===== src/rtl/rgb_led_scheduler.sv =====
`default_nettype none
// ============================================================================
// Module   : rgb_led_scheduler
// Brief    : Round-robin sharing of one active-low RGB LED between requesters,
//            with timed grants, PWM brightness and a blank gap between grants.
// Revision : 1.0 - initial release
// ============================================================================
module rgb_led_scheduler #(
    parameter int REQ_COUNT  = 3,
    parameter int PWM_WIDTH  = 8,
    parameter int PRESCALE   = 2**20,
    parameter int HOLD_TICKS = 16,
    parameter int GAP_CYCLES = 1024
) (
    input  logic                           clock,
    input  logic                           i_reset,
    input  logic [REQ_COUNT-1:0]           i_req,
    input  logic [3*REQ_COUNT-1:0]         i_colour,
    input  logic [PWM_WIDTH*REQ_COUNT-1:0] i_duty,
    output logic [REQ_COUNT-1:0]           o_grant,
    output logic [REQ_COUNT-1:0]           o_done,
    output logic                           o_busy,
    output logic                           LED_R,
    output logic                           LED_G,
    output logic                           LED_B
);

    localparam int PTR_W  = $clog2(REQ_COUNT + 1);
    localparam int PRE_W  = $clog2(PRESCALE + 1);
    localparam int HOLD_W = $clog2(HOLD_TICKS + 1);
    localparam int GAP_W  = (GAP_CYCLES > 0) ? $clog2(GAP_CYCLES + 1) : 1;

    localparam logic [1:0] c_IDLE = 2'd0;
    localparam logic [1:0] c_SHOW = 2'd1;
    localparam logic [1:0] c_GAP  = 2'd2;
    // With no gap configured, a finished or aborted grant returns straight to IDLE.
    localparam logic [1:0] c_AFTER = (GAP_CYCLES > 0) ? c_GAP : c_IDLE;

    localparam logic [PTR_W-1:0]  c_PTR_MAX   = PTR_W'(REQ_COUNT - 1);
    localparam logic [PRE_W-1:0]  c_PRE_LAST  = PRE_W'(PRESCALE - 1);
    localparam logic [HOLD_W-1:0] c_HOLD_LAST = HOLD_W'(HOLD_TICKS - 1);
    localparam logic [GAP_W-1:0]  c_GAP_LAST  = GAP_W'((GAP_CYCLES > 0) ? GAP_CYCLES - 1 : 0);

    logic [1:0]           r_state;
    logic [1:0]           w_state_nxt;
    logic [PTR_W-1:0]     r_ptr;
    logic [PTR_W-1:0]     r_owner;
    logic [2:0]           r_colour;
    logic [PWM_WIDTH-1:0] r_duty;
    logic [PRE_W-1:0]     r_pre;
    logic [HOLD_W-1:0]    r_hold;
    logic [GAP_W-1:0]     r_gap;
    logic [PWM_WIDTH-1:0] r_pwm;
    logic [2:0]           r_led;
    logic [REQ_COUNT-1:0] r_done;

    logic                 w_found;
    logic [PTR_W-1:0]     w_pick;
    logic [PTR_W-1:0]     w_pick_nxt;
    logic [2:0]           w_pick_colour;
    logic [PWM_WIDTH-1:0] w_pick_duty;
    logic                 w_owner_req;
    logic                 w_last_tick;
    logic [REQ_COUNT-1:0] w_grant;
    logic                 w_busy;
    logic [2:0]           w_lit;

    // Round robin: first pass covers indices at/above the pointer, second pass wraps.
    always_comb begin
        w_found = 1'b0;
        w_pick  = '0;
        for (int k = 0; k < REQ_COUNT; k++) begin
            if (!w_found && i_req[k] && (PTR_W'(k) >= r_ptr)) begin
                w_found = 1'b1;
                w_pick  = PTR_W'(k);
            end
        end
        for (int k = 0; k < REQ_COUNT; k++) begin
            if (!w_found && i_req[k]) begin
                w_found = 1'b1;
                w_pick  = PTR_W'(k);
            end
        end
    end

    always_comb begin
        w_pick_colour = '0;
        w_pick_duty   = '0;
        w_owner_req   = 1'b0;
        for (int k = 0; k < REQ_COUNT; k++) begin
            if (w_pick == PTR_W'(k)) begin
                w_pick_colour = i_colour[3*k +: 3];
                w_pick_duty   = i_duty[PWM_WIDTH*k +: PWM_WIDTH];
            end
            if (r_owner == PTR_W'(k)) begin
                w_owner_req = i_req[k];
            end
        end
    end

    assign w_pick_nxt  = (w_pick == c_PTR_MAX) ? '0 : w_pick + 1'b1;
    assign w_last_tick = (r_pre == c_PRE_LAST) && (r_hold == c_HOLD_LAST);

    always_ff @(posedge clock) begin
        if (i_reset) begin
            r_state <= c_IDLE;
        end else begin
            r_state <= w_state_nxt;
        end
    end

    // Abort takes priority: a dropped request never produces a done pulse.
    always_comb begin
        w_state_nxt = r_state;
        case (r_state)
            c_IDLE: begin
                if (w_found) begin
                    w_state_nxt = c_SHOW;
                end
            end
            c_SHOW: begin
                if (!w_owner_req || w_last_tick) begin
                    w_state_nxt = c_AFTER;
                end
            end
            c_GAP: begin
                if (r_gap == c_GAP_LAST) begin
                    w_state_nxt = c_IDLE;
                end
            end
            default: w_state_nxt = c_IDLE;
        endcase
    end

    always_comb begin
        w_grant = '0;
        for (int k = 0; k < REQ_COUNT; k++) begin
            if ((r_state == c_SHOW) && (r_owner == PTR_W'(k))) begin
                w_grant[k] = 1'b1;
            end
        end
        w_busy = (r_state != c_IDLE);
        w_lit  = r_colour & {3{(r_state == c_SHOW) && (r_pwm < r_duty)}};
    end

    always_ff @(posedge clock) begin
        if (i_reset) begin
            r_ptr    <= '0;
            r_owner  <= '0;
            r_colour <= '0;
            r_duty   <= '0;
            r_pre    <= '0;
            r_hold   <= '0;
            r_gap    <= '0;
            r_done   <= '0;
        end else begin
            r_done <= '0;
            r_gap  <= '0;
            case (r_state)
                c_IDLE: begin
                    if (w_found) begin
                        r_owner  <= w_pick;
                        r_ptr    <= w_pick_nxt;
                        r_colour <= w_pick_colour;
                        r_duty   <= w_pick_duty;
                        r_pre    <= '0;
                        r_hold   <= '0;
                    end
                end
                c_SHOW: begin
                    if (r_pre == c_PRE_LAST) begin
                        r_pre  <= '0;
                        r_hold <= r_hold + 1'b1;
                    end else begin
                        r_pre <= r_pre + 1'b1;
                    end
                    if (w_owner_req && w_last_tick) begin
                        r_done <= w_grant;
                    end
                end
                c_GAP: begin
                    r_gap <= r_gap + 1'b1;
                end
                default: begin
                    r_gap <= '0;
                end
            endcase
        end
    end

    // Free-running PWM counter; the pins are a registered copy of the compare.
    always_ff @(posedge clock) begin
        if (i_reset) begin
            r_pwm <= '0;
            r_led <= 3'b111;
        end else begin
            r_pwm <= r_pwm + 1'b1;
            r_led <= ~w_lit;
        end
    end

    assign o_grant = w_grant;
    assign o_done  = r_done;
    assign o_busy  = w_busy;
    assign LED_R   = r_led[2];
    assign LED_G   = r_led[1];
    assign LED_B   = r_led[0];

endmodule
`default_nettype wire


===== config.mk =====
export PLATFORM = asap7
export DESIGN_NAME = rgb_led_scheduler
export DESIGN_NICKNAME = d
export VERILOG_FILES = /design/src/rtl/rgb_led_scheduler.sv
export SDC_FILE = /design/constraint.sdc
export NUM_CORES = 1
export LEC_CHECK = 0
export BUFFER_PORTS_ARGS = -buffer_cell BUFx2_ASAP7_75t_R
export CORE_UTILIZATION = 53
export CORNER = TC
export DETAILED_ROUTE_END_ITERATION = 16
export HOLD_SLACK_MARGIN = 15.0
export PLACE_DENSITY_LB_ADDON = 0.2
export SLEW_MARGIN = 20
export SYNTH_ARGS = -nofsm -noshare
export SYNTH_HDL_FRONTEND = slang
export SYNTH_SLANG_ARGS = --single-unit
export TNS_END_PERCENT = 20

===== constraint.sdc =====
# times in ps, capacitances in fF
create_clock -name clock -period 280 [get_ports clock]
set_input_delay 14 -clock clock [delete_from_list [all_inputs] [get_ports clock]]
set_output_delay 14 -clock clock [all_outputs]
set_load 1 [all_outputs]

==> run summary <==
RUN STATUS
------------------------------------------------------------------------------------------
Outcome                                                                       finished with violations
Violated checks                                                               negative setup slack

PWR
------------------------------------------------------------------------------------------
Portion of total power attributed to sequential cells                                0.438
Fraction of power consumed by the clock network                                      0.229
Static Leak                                                                        58.7 nW
Sw Share                                                                             0.333
Internal Pwr Total                                                                0.496 mW
Max rail drop VDD                                                                  6.67 mV
Sw power                                                                          0.248 mW
Overall power of the completed layout                                             0.744 mW
Part of the total power dissipated in combinational logic                            0.333
Pwr/cell area                                                                 11700 nW/um^2

FINISH
------------------------------------------------------------------------------------------
Final design utilization                                                             0.691
Number of antenna diodes                                                                 0
Layout Area Growth over Synthesis                                                    25.9%
Final cell count without fillers                                                       597
NumNets Final                                                                          560
Fillers                                                                                456
Fraction of final layout cells sized beyond drive strength 1                         0.455
Finished Cell Area                                                               63.4 um^2

SYNTH
------------------------------------------------------------------------------------------
Mapped Area                                                                      50.4 um^2
Fraction of the mapped netlist area in adder cells                                       0
Area share of and/or/nand/nor cells after synthesis                                  0.249
Share of synthesized area occupied by flip-flops and latches                         0.388
Synthesis Warnings                                                                       1
Number of distinct standard cells referenced by the synthesized netlist                 33
Share of flip-flops with an asynchronous set or reset after synthesis                    0
Post-Synthesis Cells                                                                   389
Average instance area after synthesis                                           0.130 um^2
Main synth FF type                                                            DFFHQNx1_ASAP7_75t_R
Synthesized-area fraction occupied by xor and xnor cells                            0.0127
Combinational family with the most area after synthesis                       compound AO/OA/AOI/OAI gates
Post-synthesis net count                                                               427
Compound-Gate Fraction of Synth Area                                                 0.279
#FFs+latches synth                                                                      67

FLOORPLAN
------------------------------------------------------------------------------------------
Standard-cell rows                                                                      35
Horizontal die dimension                                                           11.8 um
Number of top-level design ports                                                        48
Core ar.                                                                         91.9 um^2
Effective utilization at floorplan                                                   0.549
DIE HEIGHT                                                                         11.8 um
Area of the die                                                                   138 um^2

CTS
------------------------------------------------------------------------------------------
Clock tree buffer depth                                                                  2
Clock latency reported for the late side of the worst-skew pair                      65 ps
Number of clock sinks seen by CTS                                                       67
CTS root buf                                                                  BUFx2_ASAP7_75t_R
Number of levels in the clock H-tree                                                     3
Clock edge transition at the registers on the reported setup and hold paths          38 ps
Num CTS Buffers                                                                          9
Clock tree from TritonCTS                                                            built

DETAILED ROUTING
------------------------------------------------------------------------------------------
Iteration count of the initial detailed-routing pass                                     2
Total vias in the final route                                                         4127
Antenna viol nets, final                                                                 0
M3 layer wire length in the routed design                                           541 um
Initial DRC Count                                                                       54
Routed Wire Length                                                                 1.03 mm
M2 Routed Length                                                                    372 um
M4 WL post-DR                                                                        70 um
Via density per instance                                                              6.91
WL per Instance                                                                    1.72 um
Drc violations                                                                           0

STA
------------------------------------------------------------------------------------------
Total negative slack for setup checks                                             -32.5 ps
Fmax achieved                                                                     3470 MHz
Final worst path period share                                                         1.03
Post-route worst setup slack                                                      -8.37 ps
Fin crit period                                                                     288 ps
Post-route clock skew                                                              6.71 ps
Final number of hold-violating endpoints                                                 0
RSZ-0062 raised after global routing                                                  true
Endpoints failing setup                                                                  6
Worst slew margin relative to its limit                                              0.693
Transition time at the pin with the least slew margin                              98.4 ps
Fin. max-slew vios                                                                       0

SETUP PATH
------------------------------------------------------------------------------------------
Type of destination of the critical path                                          register
Arrival time worst endpoint                                                         336 ps
Reg-to-reg setup timing slack                                                        -8 ps
Crit start category                                                               register
CP max FO                                                                                6
Critical path type                                                            register to register
Data required time of the critical path                                             328 ps

GLOBAL ROUTE
------------------------------------------------------------------------------------------
Number of global-route vias before repair                                             4089
Overflow after GRT                                                                       0
Overall track demand over capacity in global routing                                0.0962
Pin count of the biggest net entering global routing                                    21
Global-route wire length before repair                                             1.74 mm

PLACEMENT
------------------------------------------------------------------------------------------
Number of port buffers                                                                  47
Total placed instance area                                                       57.6 um^2
Final RePlAce weighted congestion                                                    0.540
DPL Wire Length                                                                     717 um
DP Cell Count                                                                          523

FLOW RUN
------------------------------------------------------------------------------------------
# Max-Cap Violations                                                                     0

HOLD PATH
------------------------------------------------------------------------------------------
Worst hold-check path type                                                    primary input to register

Yosys cell counts, types with 3 or more instances:
master,n,area share
XOR2x2_ASAP7_75t_R,3,0.0095
AOI21x1_ASAP7_75t_R,10,0.023
AOI211x1_ASAP7_75t_R,4,0.014
OAI21x1_ASAP7_75t_R,18,0.042
NAND2x1_ASAP7_75t_R,21,0.036
AND2x2_ASAP7_75t_R,12,0.021
OR3x1_ASAP7_75t_R,25,0.043
OA211x2_ASAP7_75t_R,19,0.044
OAI22x1_ASAP7_75t_R,5,0.014
AO222x2_ASAP7_75t_R,11,0.038
INVx1_ASAP7_75t_R,47,0.041
OA21x2_ASAP7_75t_R,15,0.030
OR5x1_ASAP7_75t_R,4,0.0093
NAND3x1_ASAP7_75t_R,3,0.0095
DFFHQNx1_ASAP7_75t_R,67,0.39
OR2x2_ASAP7_75t_R,12,0.021
AO21x1_ASAP7_75t_R,26,0.045
BUFx2_ASAP7_75t_R,19,0.027
AND3x1_ASAP7_75t_R,28,0.049
AO32x1_ASAP7_75t_R,3,0.0069
OR4x1_ASAP7_75t_R,15,0.030
AND4x2_ASAP7_75t_R,3,0.0069
NOR2x1_ASAP7_75t_R,7,0.012
sequential cells by signal (all words and copies together), names as in the netlist:
register  cells
r_pwm         8
r_gap        11
r_state       2
r_owner       1
r_ptr         2
o_done        3
r_led         3
r_duty        8
r_hold        5
r_pre        21
r_colour      3
cells in the final DEF, fill, tap and decap left out, drive strengths merged, types with 2 or more instances in the layout:
| cell type | n |
|---|---|
| NAND2 | 21 |
| OR5 | 4 |
| XOR2 | 3 |
| OR4 | 15 |
| AOI22 | 2 |
| AO222 | 11 |
| AO21 | 26 |
| OR3 | 25 |
| DFFHQN | 67 |
| OR2 | 12 |
| INV | 52 |
| AND3 | 28 |
| AOI21 | 10 |
| AOI211 | 4 |
| NAND3 | 3 |
| AND4 | 4 |
| BUF | 153 |
| OA21 | 15 |
| OA211 | 19 |
| AO32 | 3 |
| AND2 | 12 |
| AO22 | 2 |
| OAI22 | 5 |
| NOR2 | 7 |
| OAI21 | 18 |
worst max-delay path, cell delays in order, from the launching register on:
cell and delay, ps:
DFFHQNx1_ASAP7_75t_R 60, OR5x1_ASAP7_75t_R 53, OR4x2_ASAP7_75t_R 61, OR3x1_ASAP7_75t_R 44
OR4x1_ASAP7_75t_R 39, AOI21x1_ASAP7_75t_R 13
what timing repair did:
item                                    in CTS  in global routing
gates resized for setup                      2                  3
endpoints found under the setup margin      10                 16
pin swaps                                    0                 17
setup buffers                                1                  2
hold buffers                                55                  0
endpoints found under the hold margin       37                  0
path summary, 6_finish.rpt:
kind | from | endpoint | cells after the start
setup / recovery | r_pre[0]$_SDFFE_PP0P_ | r_hold[2]$_SDFFE_PP0P_ | 5
hold reg to reg | r_owner[1]$_SDFFE_PP0P_ | o_done[0]$_SDFF_PP0_ | 1
hold / removal | i_req[2] | o_done[2]$_SDFF_PP0_ | 5
setup reg to reg | r_pre[0]$_SDFFE_PP0P_ | r_hold[2]$_SDFFE_PP0P_ | 5
logic make-up (layout without fill, tap and decap cells):
| logic type | after synthesis | in the layout |
|---|---|---|
| buffers and inverters | 67 | 205 |
| and+or+nand+nor | 133 | 133 |
| AOI/OAI and AO/OA | 118 | 118 |
| DFF | 67 | 67 |
| xor gates and xnor gates | 4 | 4 |
through the flow:
stage	hold WS, ps	setup slack [ps]
final	22.6	-8.37
after global routing	18.1	-15.5
after CTS	15.7	-8.92
after detailed placement	44.1	-7.08
after global placement	44.2	-5.08
after floorplan	18.8	-37.4
per-layer routing:
| metal | up-vias | share of wire | GRT usage |
|---|---|---|---|
| M1 | 1672 | - | - |
| M2 | 2206 | 0.36 | 0.194 |
| M3 | 206 | 0.53 | 0.211 |
| M4 | 43 | 0.068 | 0.0275 |
| M5 | 0 | 0.042 | 0.0345 |
| M6 | 0 | 0 | 0 |
| M7 | - | 0 | 0 |
power by group through the flow:
stage                     clock (mW)  combinational (mW)  sequential (mW)
after global placement             0               0.217            0.339
after global routing           0.181               0.258            0.327
final                          0.171               0.248            0.326
after floorplan                    0               0.173            0.341
after CTS                      0.173               0.243            0.326
after detailed placement           0               0.219            0.339
cell type report:
class                   instances  area, um^2  area share
clock inverters                 5       0.423     0.00667
multi-input cells             255        27.4       0.432
repair buffers                142        11.0       0.173
inverters                      47        2.07      0.0326
flip-flops and latches         67        19.5       0.308
well taps                      70        2.04      0.0322
clock buffers                  11       0.977      0.0154
(Power assumes the default switching activity.)
